`src/rtl/spi_slave_rx.sv`:
```
// spi_slave_rx: oversampling SPI receiver. Synchronises sclk/cs/mosi into
// the clk domain, deserialises LSB-first frames and presents each word on a
// valid/ready output register with overrun and truncated-frame pulses.
module spi_slave_rx #(
    parameter int DATA_W      = 12,
    parameter int SYNC_STAGES = 2,
    parameter int SKIP_EDGES  = 1
) (
    input  logic              clk,
    input  logic              rst,
    input  logic              sclk,
    input  logic              cs,
    input  logic              mosi,
    output logic [DATA_W-1:0] dout,
    output logic              dout_valid,
    input  logic              dout_ready,
    output logic              overrun,
    output logic              frame_err,
    output logic              busy
);

    localparam int BC_W = (DATA_W > 1) ? $clog2(DATA_W) : 1;
    localparam int SK_W = (SKIP_EDGES > 0) ? $clog2(SKIP_EDGES + 1) : 1;

    localparam logic [BC_W-1:0] BIT_LAST  = BC_W'(DATA_W - 1);
    localparam logic [SK_W-1:0] SKIP_LAST = SK_W'((SKIP_EDGES > 0) ? SKIP_EDGES - 1 : 0);

    localparam logic [1:0] ST_IDLE    = 2'd0;
    localparam logic [1:0] ST_SKIP    = 2'd1;
    localparam logic [1:0] ST_SHIFT   = 2'd2;
    localparam logic [1:0] ST_WAIT_CS = 2'd3;

    // synchroniser chains; bit 0 is the first stage
    logic [SYNC_STAGES-1:0] sclk_sync_q, sclk_sync_d;
    logic [SYNC_STAGES-1:0] cs_sync_q,   cs_sync_d;
    logic [SYNC_STAGES-1:0] mosi_sync_q, mosi_sync_d;
    logic                   sclk_prev_q, sclk_prev_d;

    logic [1:0]        state_q, state_d;
    logic [BC_W-1:0]   bit_cnt_q, bit_cnt_d;
    logic [SK_W-1:0]   skip_cnt_q, skip_cnt_d;
    logic [DATA_W-1:0] shreg_q, shreg_d;

    // completed word handed from the FSM to the output register
    logic              offer_q, offer_d;
    logic [DATA_W-1:0] word_q, word_d;

    logic [DATA_W-1:0] dout_q, dout_d;
    logic              dout_valid_q, dout_valid_d;
    logic              overrun_q, overrun_d;
    logic              frame_err_q, frame_err_d;

    logic sclk_s, cs_s, mosi_s, fall;

    assign sclk_s = sclk_sync_q[SYNC_STAGES-1];
    assign cs_s   = cs_sync_q[SYNC_STAGES-1];
    assign mosi_s = mosi_sync_q[SYNC_STAGES-1];
    assign fall   = sclk_prev_q & ~sclk_s;

    // shift the asynchronous pins into the clk domain and track sclk history
    always_comb begin
        sclk_sync_d = {sclk_sync_q[SYNC_STAGES-2:0], sclk};
        cs_sync_d   = {cs_sync_q[SYNC_STAGES-2:0], cs};
        mosi_sync_d = {mosi_sync_q[SYNC_STAGES-2:0], mosi};
        sclk_prev_d = sclk_s;
    end

    // frame FSM: skip setup edges, shift data bits on sclk falls, detect truncation
    always_comb begin
        state_d     = state_q;
        bit_cnt_d   = bit_cnt_q;
        skip_cnt_d  = skip_cnt_q;
        shreg_d     = shreg_q;
        offer_d     = 1'b0;
        word_d      = word_q;
        frame_err_d = 1'b0;
        case (state_q)
            ST_IDLE: begin
                bit_cnt_d  = '0;
                skip_cnt_d = '0;
                shreg_d    = '0;
                if (!cs_s)
                    state_d = (SKIP_EDGES > 0) ? ST_SKIP : ST_SHIFT;
            end
            ST_SKIP: begin
                if (cs_s) begin
                    frame_err_d = 1'b1;
                    state_d     = ST_IDLE;
                end else if (fall) begin
                    skip_cnt_d = skip_cnt_q + SK_W'(1);
                    if (skip_cnt_q == SKIP_LAST)
                        state_d = ST_SHIFT;
                end
            end
            ST_SHIFT: begin
                // a last fall coinciding with cs rise still completes the word
                if (fall && bit_cnt_q == BIT_LAST) begin
                    offer_d = 1'b1;
                    word_d  = {mosi_s, shreg_q[DATA_W-2:0]};
                    state_d = ST_WAIT_CS;
                end else if (cs_s) begin
                    frame_err_d = 1'b1;
                    state_d     = ST_IDLE;
                end else if (fall) begin
                    shreg_d[bit_cnt_q] = mosi_s;
                    bit_cnt_d          = bit_cnt_q + BC_W'(1);
                end
            end
            default: begin
                if (cs_s)
                    state_d = ST_IDLE;
            end
        endcase
    end

    // output register: load on offer if empty or draining, else drop and flag
    always_comb begin
        dout_d       = dout_q;
        dout_valid_d = dout_valid_q;
        overrun_d    = 1'b0;
        if (offer_q) begin
            if (!dout_valid_q || dout_ready) begin
                dout_d       = word_q;
                dout_valid_d = 1'b1;
            end else begin
                overrun_d = 1'b1;
            end
        end else if (dout_ready) begin
            dout_valid_d = 1'b0;
        end
    end

    // state registers with synchronous reset
    always_ff @(posedge clk) begin
        if (rst) begin
            sclk_sync_q  <= '0;
            cs_sync_q    <= '1;
            mosi_sync_q  <= '0;
            sclk_prev_q  <= 1'b0;
            state_q      <= ST_IDLE;
            bit_cnt_q    <= '0;
            skip_cnt_q   <= '0;
            shreg_q      <= '0;
            offer_q      <= 1'b0;
            word_q       <= '0;
            dout_q       <= '0;
            dout_valid_q <= 1'b0;
            overrun_q    <= 1'b0;
            frame_err_q  <= 1'b0;
        end else begin
            sclk_sync_q  <= sclk_sync_d;
            cs_sync_q    <= cs_sync_d;
            mosi_sync_q  <= mosi_sync_d;
            sclk_prev_q  <= sclk_prev_d;
            state_q      <= state_d;
            bit_cnt_q    <= bit_cnt_d;
            skip_cnt_q   <= skip_cnt_d;
            shreg_q      <= shreg_d;
            offer_q      <= offer_d;
            word_q       <= word_d;
            dout_q       <= dout_d;
            dout_valid_q <= dout_valid_d;
            overrun_q    <= overrun_d;
            frame_err_q  <= frame_err_d;
        end
    end

    assign dout       = dout_q;
    assign dout_valid = dout_valid_q;
    assign overrun    = overrun_q;
    assign frame_err  = frame_err_q;
    assign busy       = (state_q != ST_IDLE);

endmodule

```
`config.mk`:
```
export PLATFORM = ihp-sg13g2
export DESIGN_NAME = spi_slave_rx
export DESIGN_NICKNAME = d
export VERILOG_FILES = /design/src/rtl/spi_slave_rx.sv
export SDC_FILE = /design/constraint.sdc
export NUM_CORES = 1
export LEC_CHECK = 0
export BUFFER_PORTS_ARGS = -buffer_cell sg13g2_buf_2
export CORE_MARGIN = 24
export CORE_UTILIZATION = 55
export CTS_BUF_LIST = sg13g2_buf_16
export CTS_CLUSTER_SIZE = 8
export DETAILED_ROUTE_END_ITERATION = 10
export PLACE_DENSITY = 0.81
export SYNTH_ARGS = -nofsm -noshare
export SYNTH_HDL_FRONTEND = slang
export SYNTH_SLANG_ARGS = --single-unit
```
`constraint.sdc`:
```
create_clock -name clk -period 3 [get_ports clk]
set_input_delay 0.15 -clock clk [delete_from_list [all_inputs] [get_ports clk]]
set_output_delay 0.15 -clock clk [all_outputs]
set_load 0.005 [all_outputs]
```
==> results of run 1 <==
## worst reg2reg max path, delay by kind of cell, from the launching register on
family          cells  stage delay (ps)
compound gates      1               50
buf+inv             2              330
flops               1              260
simple gates        3              550
## Yosys cell counts, types with 9 or more instances
cell / number / area (sq um)
buf_1: 10 / 72.58
dfrbpq_1: 53 / 2596
a22oi_1: 9 / 97.64
a21oi_1: 31 / 281.2
nand3b_1: 11 / 139.7
nand2b_1: 20 / 181.4
nor2b_1: 17 / 154.2
nand2_1: 36 / 261.3
o21ai_1: 25 / 226.8
inv_1: 9 / 48.99
nor2_1: 9 / 65.32
nor3_1: 12 / 108.9
## kinds of logic (layout without fill, tap and decap cells)
logic type	count (synthesis)	count (layout)	share of synthesized area (%)
AOI/OAI and AO/OA	67	67	13.42
buffers and inverters	29	65	5.887
DFF	53	53	55.06
other	1	53	0.1539
and+or+nand+nor	131	131	25.47
## final cells by class
type                       instances  area, sq um  share of cell area (%)
clock inverter                     3        16.33                  0.2892
inverter                           9        48.99                  0.8676
multi-input combinational        198         1834                   32.49
tie                               53        384.7                   6.812
timing repair buffer              44        357.4                   6.330
clock buffer                       9        408.2                   7.230
sequential                        53         2596                   45.98
## state kept, by name, summed over array words and instances (netlist names)
register     flops
shreg_q         11
dout            12
skip_cnt_q       1
frame_err        1
dout_valid       1
bit_cnt_q        4
cs_sync_q        2
offer_q          1
sclk_sync_q      2
state_q          2
sclk_prev_q      1
word_q          12
mosi_sync_q      2
overrun          1
## metal layers
| metal | vias up | routed length [um] |
|---|---|---|
| Metal1 | 1119 | - |
| Metal2 | 922 | 4336 |
| Metal3 | 67 | 3032 |
| Metal4 | 0 | 369 |
| Metal5 | - | 0 |
## where the power goes
| group | internal, mW | switching, mW |
|---|---|---|
| sequential | 0.960 | 0.00144 |
| clock | 0.439 | 0.197 |
| combinational | 0.0133 | 0.0216 |
## stage by stage
| stage | hold WS [ps] | cell area [sq um] | cells | power (mW) | worst slack (ps) |
|---|---|---|---|---|---|
| 4_1_cts | 126.5 | 5646 | 369 | 1.643 | 1689 |
| 3_5_place_dp | 252.3 | 5222 | 357 | 1.002 | 1618 |
| 5_1_grt | 126.6 | 5646 | 369 | 1.675 | 1567 |
| 6_report | 135.6 | 5646 | 369 | 1.633 | 1677 |
| 3_3_place_gp | 248.6 | 5222 | 357 | 1.001 | 1688 |
| 2_1_floorplan | 240.1 | 5093 | 333 | 0.9949 | 2040 |
## path summary, 6_finish.rpt
path | end | slack, ps | depth (start not counted)
setup / recovery | word_q[8]$_SDFFE_PP0P_ | 1680 | 6
hold / removal | sclk_sync_q[0]$_SDFF_PP0_ | 140 | 2
setup reg to reg | word_q[8]$_SDFFE_PP0P_ | 1680 | 6
hold reg to reg | sclk_sync_q[1]$_SDFF_PP0_ | 260 | 1
==> flow_metrics.py, run 1 <==
metrics = {
    "cts": {
        "clock-sinks": 53,
        "cts_buffers": 9,
        "cts-root-buf": "buf_16",
        "clk_pin_slew_ps": 20,
        "cts_resized": 0,
        "hold_buffers": 0,
        "post-cts-setup-buffers": 0,
        "clock_path_buffers": 2,
        "clk_latency_ps": 160,
        "cts_tree": "done",
        "cts-htree-levels": 3,
    },
    "sta": {
        "final.min_clock_period_ps": 1323,
        "final.period_utilization_pct": 44.12,
        "grt_setup_unrepaired": "no",
        "max_freq_mhz": 755.6,
        "slew_headroom_pct": 84.64,
        "tightest_slew_ps": 385.2,
        "final-setup-viol-count": 0,
        "drv_fanout": 0,
        "clock-skew-final_ps": 4.621,
        "drv_slew": 0,
        "tns_ps": 0,
        "finalHoldViolCount": 0,
    },
    "critical_path": {
        "setup.worst_path.start": "bit_cnt_q[0]$_SDFFE_PP0P_",
        "required_ps": 3040,
        "cpLargestDelayFamily": "simple AND/OR/NAND/NOR gates",
        "path_common_cell": "buf_1",
        "max_stage_delay_ps": 330,
        "critPathMaxFanout": 8,
        "end_kind": "register",
        "crit_type": "reg2reg",
        "cp_num_buf_inv": 2,
        "timing.rr.start": "bit_cnt_q[0]$_SDFFE_PP0P_",
        "startpoint_type": "register",
        "arrival_ps": 1360,
        "crit_chain": "nand2b_1 -> or4_1 -> buf_1 -> buf_1 -> nand3b_1 -> o21ai_1",
        "critPathSlowestCell": "or4_1",
    },
    "outcome": {
        "outcome": "finished clean",
    },
    "route": {
        "detail-route-antenna-nets": 0,
        "drt_iter0_drc": 231,
        "first_pass_iters": 4,
        "routed_wl_um": 7738,
        "drc": 0,
        "num_vias": 2108,
        "viasPerCell": 5.713,
        "wl_per_cell_um": 20.97,
    },
    "logic_synthesis": {
        "ys_types": 28,
        "seq_area_frac_synth_pct": 55.06,
        "avgSynthCellArea_sq_um": 16.78,
        "ys_warn_count": 1,
        "synthCells": 281,
        "netlist_area_sq_um": 4716,
        "ys.flop_type": "dfrbpq_1",
        "synth-seq-cells": 53,
    },
    "grt": {
        "grt.metal2_usage_pct": 16.08,
        "grt_pass1_wl_um": 13020,
        "antenna_found_initial": 0,
        "overflow": 0,
        "grt_use_metal3_pct": 8.226,
        "track_usage_pct": 5.841,
        "metal4_usage_pct": 0,
        "busiest_layer": "Metal2",
        "grt_pass1_vias": 2105,
        "grt_max_degree": 9,
    },
    "die": {
        "rows": 23,
        "ios": 22,
        "die_y_um": 140.6,
        "die_width_um": 140.6,
        "tap_cells": 0,
        "core_area_sq_um": 8012,
        "design.die.area_sq_um": 19770,
        "start_util_pct": 58.85,
    },
    "flow_run": {
        "max-cap-violations": 0,
    },
    "hold_path": {
        "min_from": "rst",
        "hold_path_class": "in2reg",
    },
    "layout": {
        "layout_common_cells": "dfrbpq_1 (53), tiehi (53), nand2_1 (36)",
        "final_util_pct": 70.47,
        "fin_nets": 374,
        "synthToLayoutAreaGrowth_pct": 19.74,
        "fillers": 377,
        "drive_gt1_share_pct": 8.943,
        "n_antenna_cell": 0,
    },
    "power_and_ir_drop": {
        "power_leakage_nw": 176.9,
        "powerDensity_nw_per_um2": 289.2,
        "irDropWorstVdd_mv": 1.298,
    },
    "placement": {
        "hpwl_um": 5904,
        "portBuffers": 21,
        "globalplace.congestion": 0.4766,
    },
}
Power figures use the tool's default switching activity.
==> run 2, diff against run 1 <==
--- a/config.mk
+++ b/config.mk
@@ -7,7 +7,7 @@
 export LEC_CHECK = 0
 export BUFFER_PORTS_ARGS = -buffer_cell sg13g2_buf_2
 export CORE_MARGIN = 24
-export CORE_UTILIZATION = 55
+export CORE_UTILIZATION = 53
 export CTS_BUF_LIST = sg13g2_buf_16
 export CTS_CLUSTER_SIZE = 8
 export DETAILED_ROUTE_END_ITERATION = 10
==> constraint.sdc (replaced) <==
create_clock -name clk -period 1.15 [get_ports clk]
set_input_delay 0.0575 -clock clk [delete_from_list [all_inputs] [get_ports clk]]
set_output_delay 0.0575 -clock clk [all_outputs]
set_load 0.005 [all_outputs]
==> run 2 against run 1 <==
  * First-iteration DRC count shrank 28%
  * Clock-buffer cell count is the same
  * Clock skew shrank 1.6 ps
  * Sequential share of layout area shrank 0.70 points
==> flow_metrics.py, run 2 (synthesis results as in run 1) <==
metrics = {
    "sta": {
        "final.min_clock_period_ps": 1095,
        "grt_setup_unrepaired": "yes",
        "tightest_slew_ps": 285.9,
        "final.period_utilization_pct": 95.21,
        "drv_slew": 0,
        "max_freq_mhz": 913.3,
        "clock-skew-final_ps": 3.051,
        "tns_ps": 0,
        "finalHoldViolCount": 0,
        "drv_fanout": 0,
        "slew_headroom_pct": 88.60,
        "final-setup-viol-count": 0,
    },
    "power_and_ir_drop": {
        "switching_power_mw": 0.5709,
        "irDropWorstVdd_mv": 12.65,
        "swShare_pct": 13.41,
        "p_total_mw": 4.257,
        "pwr-share-comb_pct": 2.2,
        "power_leakage_nw": 207.4,
        "pwr-share-clk_pct": 38.9,
        "seqPwrFrac_pct": 58.9,
        "powerDensity_nw_per_um2": 742.4,
        "p_int_mw": 3.686,
    },
    "layout": {
        "fin_nets": 382,
        "synthToLayoutAreaGrowth_pct": 21.59,
        "layout_common_cells": "dfrbpq_1 (53), tiehi (53), nand2_1 (35)",
        "drive_gt1_share_pct": 11.14,
        "fillers": 414,
        "n_antenna_cell": 0,
    },
    "critical_path": {
        "critPathMaxFanout": 7,
        "startpoint_type": "register",
        "critPathSlowestCell": "dfrbpq_1",
        "worstRegToRegCells": 5,
        "arrival_ps": 1110,
        "required_ps": 1170,
        "cp_num_buf_inv": 1,
        "cpLargestDelayFamily": "simple AND/OR/NAND/NOR gates",
        "crit_type": "reg2reg",
        "crit_cells": 5,
        "end_kind": "register",
        "crit_chain": "nand2b_1 -> or2_1 -> a21o_1 -> buf_2 -> o21ai_1",
        "r2r_slack_ps": 60,
        "max_stage_delay_ps": 260,
    },
    "route": {
        "drt_iter0_drc": 166,
        "routed_wl_um": 7971,
        "first_pass_iters": 4,
        "wl_per_cell_um": 21.14,
        "detail-route-antenna-nets": 0,
        "viasPerCell": 5.613,
        "drc": 0,
        "num_vias": 2116,
    },
    "flow_run": {
        "max-cap-violations": 0,
    },
    "grt": {
        "track_usage_pct": 5.832,
        "grt_pass1_wl_um": 13200,
        "overflow": 0,
        "grt_max_degree": 9,
        "antenna_found_initial": 0,
        "grt_pass1_vias": 2155,
    },
    "die": {
        "die_y_um": 142.3,
        "rows": 24,
        "start_util_pct": 55.25,
        "core_area_sq_um": 8535,
        "die_width_um": 142.3,
        "tap_cells": 0,
        "ios": 22,
        "design.die.area_sq_um": 20260,
    },
    "hold_path": {
        "hold_path_class": "in2reg",
        "hold_depth": 2,
    },
    "cts": {
        "clock-sinks": 53,
        "clk_pin_slew_ps": 20,
        "cts_buffers": 9,
        "clk_latency_ps": 160,
        "cts-root-buf": "buf_16",
        "hold_buffers": 0,
        "clock_path_buffers": 2,
        "cts_tree": "done",
        "cts-htree-levels": 3,
    },
    "outcome": {
        "outcome": "finished clean",
    },
    "placement": {
        "globalplace.congestion": 0.4425,
        "hpwl_um": 6067,
        "portBuffers": 21,
    },
}
run 2: power groups by stage:
stage | Sequential (mW) | Combinational [mW] | Clock (mW)
finish | 2.51 | 0.0930 | 1.65
global route | 2.51 | 0.105 | 1.75
CTS | 2.51 | 0.0895 | 1.69
detailed placement | 2.53 | 0.0891 | 0
global placement | 2.53 | 0.0871 | 0
floorplan | 2.53 | 0.0694 | 0
run 2: repair_timing:
action / in CTS / in global routing
setup buffers: 0 / 0
resized for setup: 0 / 4
endpoints found under the setup margin: 0 / 3
hold endpoints to repair: 0 / 0
run 2: metal layers:
| layer | part of all wire (%) | wire length (um) | global-route usage, % |
|---|---|---|---|
| Metal5 | 0.15 | 12 | 0 |
| Metal2 | 54 | 4336 | 16.20 |
| Metal3 | 40 | 3176 | 8.109 |
| Metal4 | 5.6 | 447 | 0 |
run 2: stage by stage:
| stage | std cells | util [%] | instance area, sq um | hold WS [ps] | worst slack (ps) |
|---|---|---|---|---|---|
| after CTS | 377 | 66.94 | 5714 | 39.21 | 5.421 |
| after global placement | 365 | 61.97 | 5289 | 211.4 | 95.82 |
| after global routing | 377 | 67.18 | 5734 | 48.39 | -2.341 |
| final | 377 | 67.18 | 5734 | 48.52 | 55.05 |
| after floorplan | 333 | - | 5093 | 147.6 | 189.7 |
| after detailed placement | 365 | 61.97 | 5289 | 217.1 | 75.18 |
run 2: worst paths after layout:
| check | start | end |
|---|---|---|
| worst max-delay path | bit_cnt_q[0]$_SDFFE_PP0P_ | shreg_q[9]$_SDFFE_PP0P_ |
| worst min-delay path | sclk | sclk_sync_q[0]$_SDFF_PP0_ |
| worst max register to register | bit_cnt_q[0]$_SDFFE_PP0P_ | shreg_q[9]$_SDFFE_PP0P_ |
| worst min register to register | mosi_sync_q[0]$_SDFF_PP0_ | mosi_sync_q[1]$_SDFF_PP0_ |
run 2: final cells by class:
class	count	area (sq um)	area share, %
Clock inverter	3	16.33	0.2848
Sequential cell	53	2596	45.28
Tie cell	53	384.7	6.709
Inverter	9	48.99	0.8544
Multi-Input combinational cell	198	1853	32.31
Clock buffer	9	408.2	7.120
Timing Repair Buffer	52	426.4	7.437
==> run 3, diff against run 2 <==
--- a/config.mk
+++ b/config.mk
@@ -12,6 +12,7 @@
 export CTS_CLUSTER_SIZE = 8
 export DETAILED_ROUTE_END_ITERATION = 10
 export PLACE_DENSITY = 0.81
+export REMOVE_ABC_BUFFERS = 1
 export SYNTH_ARGS = -nofsm -noshare
 export SYNTH_HDL_FRONTEND = slang
 export SYNTH_SLANG_ARGS = --single-unit
==> run 3 against run 2 <==
  * Sequential cell count stayed put
  * Critical path depth stayed put
  * Power rose by 0.24%
  * Hold slack got worse by 1.5 ps
  * Clock power hardly changed
  * Largest cell class unchanged
==> flow_metrics.py, run 3 (synthesis results as in run 1) <==
metrics = {
    "critical_path": {
        "max_stage_delay_ps": 290,
        "crit_chain": "nand2_1 -> or4_1 -> buf_1 -> nand3b_1 -> o21ai_1",
        "arrival_ps": 1120,
        "r2r_end": "word_q[6]$_SDFFE_PP0P_",
        "end_kind": "register",
        "worstRegToRegCells": 5,
        "r2r_slack_ps": 60,
        "startpoint_type": "register",
        "critPathSlowestCell": "or4_1",
        "crit_type": "reg2reg",
        "required_ps": 1180,
        "critPathMaxFanout": 8,
        "timing.rr.start": "bit_cnt_q[1]$_SDFFE_PP0P_",
    },
    "flow_run": {
        "max-cap-violations": 0,
    },
    "grt": {
        "grt_pass1_wl_um": 13360,
        "overflow": 0,
        "grt_pass1_vias": 2231,
        "antenna_found_initial": 0,
        "grt_max_degree": 9,
        "track_usage_pct": 5.767,
    },
    "placement": {
        "place_inst": 368,
        "portBuffers": 21,
        "place_ws_ps": 85.71,
        "globalplace.congestion": 0.4503,
        "hpwl_um": 6186,
    },
    "sta": {
        "final.period_utilization_pct": 94.62,
        "tightest_slew_ps": 227.9,
        "fin_hold_ws_ps": 47.01,
        "finalHoldViolCount": 0,
        "drv_slew": 0,
        "tns_ps": 0,
        "timing.final.ws_setup_ps": 61.84,
        "max_freq_mhz": 919.0,
        "slew_headroom_pct": 90.91,
        "grt_setup_unrepaired": "yes",
        "final.min_clock_period_ps": 1088,
        "drv_fanout": 0,
        "final-setup-viol-count": 0,
        "clock-skew-final_ps": 1.973,
    },
    "layout": {
        "fillers": 419,
        "regArea_sq_um": 2596,
        "stdcell_count": 380,
        "fin_nets": 385,
        "layout_common_cells": "dfrbpq_1 (53), tiehi (53), nand2_1 (36)",
        "synthToLayoutAreaGrowth_pct": 21.89,
        "drive_gt1_share_pct": 10.53,
        "multiInputGateArea_sq_um": 1845,
        "n_antenna_cell": 0,
    },
    "power_and_ir_drop": {
        "irDropWorstVdd_mv": 13.30,
        "power_leakage_nw": 204.8,
        "p_total_mw": 4.267,
        "powerDensity_nw_per_um2": 742.3,
    },
    "cts": {
        "cts_tree": "done",
        "cts-root-buf": "buf_16",
        "clock_path_buffers": 2,
        "clk_pin_slew_ps": 20,
        "clock-sinks": 53,
        "cts-htree-levels": 3,
        "post-cts-setup-buffers": 0,
        "cts_buffers": 9,
        "clk_latency_ps": 160,
        "hold_buffers": 0,
    },
    "route": {
        "drt_iter0_drc": 131,
        "wl_per_cell_um": 21.12,
        "first_pass_iters": 4,
        "num_vias": 2163,
        "routed_wl_um": 8024,
        "detail-route-antenna-nets": 0,
        "viasPerCell": 5.692,
        "drc": 0,
    },
    "die": {
        "rows": 24,
        "die_width_um": 142.3,
        "core_area_sq_um": 8535,
        "design.die.area_sq_um": 20260,
        "ios": 22,
        "tap_cells": 0,
        "die_y_um": 142.3,
        "start_util_pct": 55.25,
    },
    "hold_path": {
        "hold_path_class": "in2reg",
        "whs_endpoint": "sclk_sync_q[0]$_SDFF_PP0_",
        "min_from": "sclk",
        "hold_depth": 2,
    },
    "outcome": {
        "outcome": "finished clean",
    },
}
-- run 3: worst max path at each step --
stage                         startpoint                       to  slack [ps]  cells past startpoint
2_1_floorplan    state_q[0]$_SDFFE_PP0P_  state_q[1]$_SDFFE_PP0P_          30                      3
3_3_place_gp     state_q[0]$_SDFFE_PP0P_  shreg_q[9]$_SDFFE_PP0P_         120                      5
3_5_place_dp   bit_cnt_q[1]$_SDFFE_PP0P_   word_q[6]$_SDFFE_PP0P_          90                      4
4_1_cts        bit_cnt_q[1]$_SDFFE_PP0P_   word_q[6]$_SDFFE_PP0P_          70                      4
5_1_grt        bit_cnt_q[1]$_SDFFE_PP0P_   word_q[6]$_SDFFE_PP0P_        -0.7                      4
6_report       bit_cnt_q[1]$_SDFFE_PP0P_   word_q[6]$_SDFFE_PP0P_          60                      5
-- run 3: per-stage QoR --
stage	cell area (sq um)	util, %
CTS	5734	67.18
floorplan	4864	-
detailed placement	5309	62.20
finish	5748	67.35
global placement	5309	62.20
global route	5748	67.35
-- run 3: routing by layer --
metal | routed length [um] | GRT usage, % | vias up
Metal5 | 0 | 0 | -
Metal3 | 3259 | 8.339 | 48
Metal1 | - | - | 1146
Metal4 | 241 | 0.1155 | 0
Metal2 | 4522 | 15.48 | 969
-- run 3: layout make-up --
class,count,share of cell area (%)
multi-input cells,198,32.10
clock buffers,9,7.102
repair buffers,55,7.797
inverters,9,0.8523
tie cells,53,6.692
clock inverters,3,0.2841
flip-flops and latches,53,45.17
-- run 3: timing repair --
item,CTS,global route
endpoints found under the hold margin,0,0
setup endpoints to repair,0,4
gates resized for setup,0,3
-- run 3: power by group --
group / total, mW / internal, mW / switching [mW]
registers: 2.51 / 2.50 / 0.00417
clock network: 1.66 / 1.14 / 0.520
logic: 0.0933 / 0.0365 / 0.0569
-- run 3: worst max-delay path, delay by kind of cell, from the launching register on --
kind            cells  cell delay (ps)
simple gates        3              500
flops               1              230
buf+inv             1              170
compound gates      1               60
